===== src/rtl/float_sub_12bit_seq.sv =====
// float_sub_12bit_seq
// Multi-cycle 12-bit floating-point magnitude subtractor: z = |x| - |y|.
// The operand format is {sign, exponent[3:0] (unbiased), fraction[6:0]}
// with a hidden leading 1, so value = 1.f * 2^e. The sign bits of x and y
// are ignored. Alignment and normalization shift one bit per cycle.
//
// Ports
//   clk_i        clock; all state updates on the rising edge
//   rst_i        synchronous active-high reset
//   start_i      operation request, sampled only while idle
//   x_i          minuend (sign bit ignored)
//   y_i          subtrahend (sign bit ignored)
//   busy_o       high whenever an operation is in flight (state != IDLE)
//   done_o       one-cycle completion pulse; z_o/underflow_o valid from here
//   z_o          result {sign, e, f}; holds until the next completion
//   underflow_o  result was flushed to zero by exponent underflow
module float_sub_12bit_seq (
  input  logic        clk_i,
  input  logic        rst_i,
  input  logic        start_i,
  input  logic [11:0] x_i,
  input  logic [11:0] y_i,
  output logic        busy_o,
  output logic        done_o,
  output logic [11:0] z_o,
  output logic        underflow_o
);

  typedef enum logic [2:0] {IDLE, ALIGN, SUB, NORM, DONE} state_t;

  state_t      state_q, state_d;
  logic        sign_q, sign_d;
  logic [3:0]  exp_q, exp_d;
  logic [3:0]  shift_q, shift_d;
  logic [7:0]  xMant_q, xMant_d;
  logic [7:0]  yMant_q, yMant_d;
  logic [11:0] z_q, z_d;
  logic        underflow_q, underflow_d;

  logic        ySwap;
  logic [7:0]  mantDiff;

  // Comparing {e,f} as one unsigned field orders magnitudes directly,
  // because the exponent sits above the fraction.
  assign ySwap    = (y_i[10:0] > x_i[10:0]);
  // After the swap xMant >= yMant, so this never borrows.
  assign mantDiff = xMant_q - yMant_q;

  // Next-state and datapath logic. xMant doubles as the difference
  // register from SUB onward, and exp tracks the result exponent.
  always_comb begin
    state_d     = state_q;
    sign_d      = sign_q;
    exp_d       = exp_q;
    shift_d     = shift_q;
    xMant_d     = xMant_q;
    yMant_d     = yMant_q;
    z_d         = z_q;
    underflow_d = underflow_q;

    case (state_q)
      IDLE: begin
        if (start_i) begin
          if (ySwap) begin
            xMant_d = {1'b1, y_i[6:0]};
            yMant_d = {1'b1, x_i[6:0]};
            exp_d   = y_i[10:7];
            shift_d = y_i[10:7] - x_i[10:7];
            sign_d  = 1'b1;
          end else begin
            xMant_d = {1'b1, x_i[6:0]};
            yMant_d = {1'b1, y_i[6:0]};
            exp_d   = x_i[10:7];
            shift_d = x_i[10:7] - y_i[10:7];
            sign_d  = 1'b0;
          end
          state_d = (shift_d != 4'd0) ? ALIGN : SUB;
        end
      end

      ALIGN: begin
        // A shift of 8 or more moves every mantissa bit out, so clear it
        // in a single cycle instead of walking the remaining distance.
        if (shift_q >= 4'd8) begin
          yMant_d = 8'd0;
          shift_d = 4'd0;
          state_d = SUB;
        end else begin
          yMant_d = yMant_q >> 1;
          shift_d = shift_q - 4'd1;
          if (shift_q == 4'd1) begin
            state_d = SUB;
          end
        end
      end

      SUB: begin
        xMant_d = mantDiff;
        if (mantDiff == 8'd0) begin
          z_d         = 12'h000;
          underflow_d = 1'b0;
          sign_d      = 1'b0;
          state_d     = DONE;
        end else begin
          state_d = NORM;
        end
      end

      NORM: begin
        if (xMant_q[7]) begin
          z_d         = {sign_q, exp_q, xMant_q[6:0]};
          underflow_d = 1'b0;
          state_d     = DONE;
        end else if (exp_q == 4'd0) begin
          // Exponent cannot go lower; flush the result to zero.
          z_d         = 12'h000;
          underflow_d = 1'b1;
          state_d     = DONE;
        end else begin
          xMant_d = xMant_q << 1;
          exp_d   = exp_q - 4'd1;
        end
      end

      DONE: begin
        state_d = IDLE;
      end

      default: begin
        state_d = IDLE;
      end
    endcase
  end

  // State register; reset wins over any in-flight operation or request.
  always_ff @(posedge clk_i) begin
    if (rst_i) begin
      state_q     <= IDLE;
      sign_q      <= 1'b0;
      exp_q       <= 4'd0;
      shift_q     <= 4'd0;
      xMant_q     <= 8'd0;
      yMant_q     <= 8'd0;
      z_q         <= 12'h000;
      underflow_q <= 1'b0;
    end else begin
      state_q     <= state_d;
      sign_q      <= sign_d;
      exp_q       <= exp_d;
      shift_q     <= shift_d;
      xMant_q     <= xMant_d;
      yMant_q     <= yMant_d;
      z_q         <= z_d;
      underflow_q <= underflow_d;
    end
  end

  assign busy_o      = (state_q != IDLE);
  assign done_o      = (state_q == DONE);
  assign z_o         = z_q;
  assign underflow_o = underflow_q;

endmodule

===== config.mk =====
export PLATFORM = asap7
export DESIGN_NAME = float_sub_12bit_seq
export DESIGN_NICKNAME = d
export VERILOG_FILES = /design/src/rtl/float_sub_12bit_seq.sv
export SDC_FILE = /design/constraint.sdc
export NUM_CORES = 1
export LEC_CHECK = 0
export BUFFER_PORTS_ARGS = -buffer_cell BUFx2_ASAP7_75t_R
export CORE_MARGIN = 2.5
export CORE_UTILIZATION = 42
export CORNER = BC
export DETAILED_ROUTE_END_ITERATION = 6
export SYNTH_ARGS = -nofsm -noshare
export SYNTH_HDL_FRONTEND = slang
export SYNTH_SLANG_ARGS = --single-unit

===== constraint.sdc =====
# times in ps, capacitances in fF
create_clock -name clk_i -period 360 [get_ports clk_i]
set_input_delay 18 -clock clk_i [delete_from_list [all_inputs] [get_ports clk_i]]
set_output_delay 18 -clock clk_i [all_outputs]
set_load 2 [all_outputs]

== Word-level counts from Yosys, hierarchy flattened ==
Cells that the tools add are included.

* Bits in registers: 41
* Input bits: 27
* Output and inout port bits: 15

* $add $sub $neg: 5
* Order comparisons: 2
* Eq/ne operators: 11
* Mux-type cells: 39
* Reductions and logical operators: 17

{| class="wikitable"
|+ Operator list
! kind !! number
|-
| $mux 12 || 3
|-
| $mux 4 || 9
|-
| $mux 8 || 4
|-
| $pmux 12 s2 || 1
|-
| $pmux 8 s3 || 1
|-
| $mux 7 || 3
|-
| $mux 3 || 6
|-
| $pmux 4 s2 || 2
|-
| $pmux 8 s2 || 1
|-
| $pmux 3 s4 || 1
|-
| $gt 11x11->1 || 1
|-
| $reduce_and 3->1 || 3
|-
| $logic_not 8->1 || 1
|-
| $ne 2x2->1 const B || 4
|-
| $reduce_and 4->1 || 2
|-
| $reduce_bool 2->1 || 4
|-
| $sub 4x1->4 const B || 2
|-
| $sub 4x4->4 || 2
|-
| $sub 8x8->8 || 1
|-
| $eq 3x2->1 const B || 2
|-
| $ne 3x3->1 const B || 2
|-
| $reduce_bool 3->1 || 2
|-
| $mux 1 || 5
|-
| $eq 4x1->1 const B || 1
|-
| 9 further kinds || 11
|}

== Logic depth before layout (Yosys ltp) ==
* Depth in word-level cells: 8
* Mapped depth: 13
* Depth with buffers taken out: 11

== Worst setup path after synthesis ==
No wires, ideal clock.

* Kind: flip-flop to flip-flop
* Start: register xMant_q[0]
* End: register underflow_q (netlist: underflow_o)
* Arrival: 266.1 ps
* Data required time: 344.7 ps
* Slack: 78.6 ps
* Stages on the path, launching flop included: 13
* Path buffers: 1
* Period minus slack after synthesis: 281.4 ps
* Cells stage by stage: DFFHQNx1 > INVx1 > NOR2x1 > FAx1 > XNOR2x2 > XNOR2x2 > NAND2x1 > AO21x1 > AO211x2 > OA31x2 > NOR3x2 > BUFx12f > OAI21x1

* Word-level cells in the longest chain between the ends: 4

{| class="wikitable"
|+ RTL lines
! element !! RTL line !! source
|-
| from (decl) || 35 || <nowiki>logic [7:0] xMant_q, xMant_d;</nowiki>
|-
| from (signal assigned) || 151 || <nowiki>xMant_q <= xMant_d;</nowiki>
|-
| $sub 8x8->8 || 47 || <nowiki>assign mantDiff = xMant_q - yMant_q;</nowiki>
|-
| $logic_not 8->1 || 99 || <nowiki>if (mantDiff == 8'd0) begin</nowiki>
|-
| $ne 2x2->1 (no source line) || n/a ||
|-
| $reduce_and 3->1 (no source line) || n/a ||
|-
| to (signal assigned) || 154 || <nowiki>underflow_q <= underflow_d;</nowiki>
|-
| to (decl) || 38 || <nowiki>logic underflow_q, underflow_d;</nowiki>
|}

Every way passes these cells.
A chain may end at the register's enable or synchronous reset.

== Worst setup path in the final report ==
* Start: register xMant_q[0]
* End: register z_q[4] (netlist: z_o[4])

* Word-level cells in the longest chain between the ends: 4

{| class="wikitable"
|+ RTL lines
! element !! RTL line !! source
|-
| $sub 8x8->8 || 47 ||
|-
| $logic_not 8->1 || 99 ||
|-
| $ne 2x2->1 (no source line) || n/a ||
|-
| $reduce_and 3->1 (no source line) || n/a ||
|-
| to (signal assigned) || 153 || <nowiki>z_q <= z_d;</nowiki>
|-
| to (decl) || 37 || <nowiki>logic [11:0] z_q, z_d;</nowiki>
|}

Every way passes these cells.

==> flow_metrics.tcl <==
set metrics [dict create \
    status "complete, no violations" \
    hold_class "in -> reg" \
    grt_max_degree 32 \
    synth-seq-cells 41 \
    ios 42 \
    cpMostUsedCell "XNOR2x2" \
    rsz0062_at_grt "false" \
    post-cts-setup-buffers 0 \
    rows 39 \
    synthesis.nets 432 \
    numCtsBuffers 5 \
    min_period_ps 304.0 \
    max_stage_delay_ps 52 \
    antenna_cells 0 \
    place_area_um2 53.00 \
    drt_pass1_iterations 4 \
    fin_util 0.4728 \
    die_y_um 15.88 \
    slew_viol_final 0 \
    clock_path_buffers 2 \
    post_cts_resized 0 \
    fin_area_um2 53.77 \
    die_w_um 15.88 \
    tightest_slew_ps 112.8 \
    finalNonFillerCells 511 \
    grt_overflow 0 \
    finalNetCount 462 \
    startpoint_type "flip-flop" \
    grt_pass1_wl_mm 1.630 \
    yosysUniqueCellTypes 45 \
    dp.cells 503 \
    setup_viol 0 \
    required_ps 390 \
    cp_top_family "compound AO/OA/AOI/OAI gates" \
    drt_iter0_drc 116 \
    fp.coreArea_um2 113.7 \
    yosys_warnings 1 \
    crit_buf_inv 1 \
    total_power_mw 1.334 \
    ir_drop_uv 7551 \
    hpwl_um 840.2 \
    cts.sinks 41 \
    cts_tree "done" \
    gp_congestion 0.5607 \
    drive_gt1_frac 0.3995 \
    initial_utilization 0.4368 \
    async_flop_share 0 \
    slowest_stage "DFFHQNx1" \
    ctsHoldBuffers 0 \
    viasPerCell 6.965 \
    syn_inst 402 \
    fin_skew_ps 3.645 \
    power_leakage_nw 32.83 \
    wl_per_cell_um 2.016 \
    die_area_um2 252.0 \
    clk_pin_slew_ps 18 \
    drv_cap 0 \
    slew_headroom 0.6476 \
    fin_crit_sh 0.8443 \
    grt_use_total 0.04921 \
    finalHoldViolCount 0 \
    ys_seq_area_frac 0.2407 \
    grt_pass1_vias 3410 \
    path_max_fanout 13 \
    num_vias 3559 \
    synthesis.area_um2 49.67 \
    h-tree-depth 2 \
    fmax_ghz 3.290 \
    clk_latency_ps 43 \
    crit_arrival_ps 334 \
    tns_ps 0 \
    end_kind "flip-flop" \
    path_cells "INVx1 -> NOR2x1 -> FAx1 -> XNOR2x2 -> XNOR2x2 -> NAND2x1 -> AO21x1 -> AO211x2 -> OA31x2 -> NOR3x2 -> OAI22x1" \
    synth_ff_type "DFFHQNx1" \
    root_buffer "BUFx4" \
    finalWirelength_mm 1.030 \
    final_antenna_net_count 0 \
    power_density_nw_per_um2 24820 \
    avgSynthCellArea_um2 0.1236 \
    portBuffers 39 \
    drc 0 \
    crit_type "reg -> reg" \
    syn_to_final_growth_pct 8.248 \
]
## flip-flops by register name, indices dropped and copies added (netlist names)
name / cells
z_o: 12
xMant_q: 8
yMant_q: 8
exp_q: 4
shift_q: 4
state_q: 3
sign_q: 1
underflow_o: 1
## where the power goes
| group | switching [mW] | internal [mW] | leakage (nW) |
|---|---|---|---|
| combinational | 0.419 | 0.448 | 25.6 |
| clock | 0.0582 | 0.0451 | 0.560 |
| sequential | 0.0947 | 0.269 | 6.65 |
| total | 0.572 | 0.762 | 32.8 |
## worst reg2reg max path, stage delays in order (launching register included)
cell and delay, ps:
DFFHQNx1 52, INVx1 23, NOR2x1 16, FAx1 26, XNOR2x2 28, XNOR2x2 27
NAND2x1 10, AO21x1 13, AO211x2 20, OA31x2 26, NOR3x2 31, OAI22x1 20
## cells in the mapped netlist, types with 6 or more instances
cell / instances / area (um2)
OAI22x1: 15 / 2.187
INVx1: 48 / 2.100
BUFx2: 11 / 0.8019
XNOR2x2: 13 / 2.085
MAJx2: 8 / 1.050
NAND2x1: 38 / 3.324
AND3x1: 11 / 0.9623
OR3x1: 9 / 0.7873
OR2x2: 22 / 1.925
XOR2x2: 8 / 1.283
OA21x2: 29 / 2.960
AND2x2: 18 / 1.575
AO21x1: 33 / 2.887
DFFHQNx1: 41 / 11.96
AOI21x1: 6 / 0.6998
NOR2x1: 12 / 1.050
AOI221x1: 10 / 2.041
OA211x2: 13 / 1.516
## kinds of logic (layout without fill, tap and decap cells)
group | Yosys count | in the layout | share of synthesized area
adder cells (fa/ha/maj) | 11 | 11 | 0.03346
buffers and inverters | 66 | 97 | 0.08130
AO/OA/AOI/OAI | 135 | 135 | 0.3370
flip-flops | 41 | 41 | 0.2407
AND/OR/NAND/NOR | 127 | 127 | 0.2363
XOR/XNOR | 22 | 22 | 0.07132
## placed cells by master, fill, tap and decap left out, types with 4 or more instances in the layout
| cell | synthesis | layout |
|---|---|---|
| OAI21x1 | 5 | 5 |
| AO22x1 | 5 | 5 |
| NAND2x1 | 38 | 38 |
| AND4x1 | 5 | 5 |
| AO221x1 | 5 | 5 |
| OA31x2 | 4 | 4 |
| OR2x2 | 22 | 22 |
| AND3x1 | 11 | 11 |
| AOI221x1 | 10 | 10 |
| OA21x2 | 29 | 29 |
| XOR2x2 | 8 | 8 |
| AOI21x1 | 6 | 6 |
| OR3x1 | 9 | 9 |
| DFFHQNx1 | 41 | 41 |
| XNOR2x2 | 13 | 13 |
| NOR2x1 | 12 | 12 |
| AO21x1 | 33 | 33 |
| BUFx2 | 11 | 40 |
| OAI22x1 | 15 | 15 |
| MAJx2 | 8 | 8 |
| BUFx4 | 0 | 5 |
| AND2x2 | 18 | 18 |
| OA211x2 | 13 | 13 |
| INVx1 | 48 | 48 |
## per-stage QoR
stage                     hold slack (ps)  setup slack, ps
after floorplan                     28.77            78.63
after global placement              37.73            65.80
after detailed placement            37.75            62.26
after CTS                           9.277            56.91
after global routing                7.885            46.08
final                               8.688            56.04
## layout make-up
type,instances,area (um2)
clock buffers,7,0.6998
well taps,78,2.274
fillers,619,59.95
inverters,49,2.158
multi-input cells,295,33.68
flip-flops and latches,41,11.96
repair buffers,40,2.931
clock inverters,1,0.07290
## routing by layer
layer  global-route usage  vias up  wire length [um]
M5                0.01040        0                19
M1                      -     1471                 -
M4                0.02657       13               108
M3                0.09570      140               472
M2                 0.1069     1935               429
M7                      0        -                 0
M6                      0        0                 0
## worst paths after layout
| kind | endpoint | start | slack (ps) | depth (start not counted) |
|---|---|---|---|---|
| worst max-delay path | z_o[4]$_SDFFE_PP0P_ | xMant_q[0]$_SDFFE_PP0P_ | 56 | 11 |
| worst min-delay path | yMant_q[1]$_SDFFE_PP0P_ | y_i[1] | 9 | 4 |
| worst max register to register | z_o[4]$_SDFFE_PP0P_ | xMant_q[0]$_SDFFE_PP0P_ | 56 | 11 |
| worst min register to register | z_o[11]$_SDFFE_PP0P_ | sign_q$_SDFFE_PP0P_ | 38 | 1 |
(Power assumes the default switching activity.)
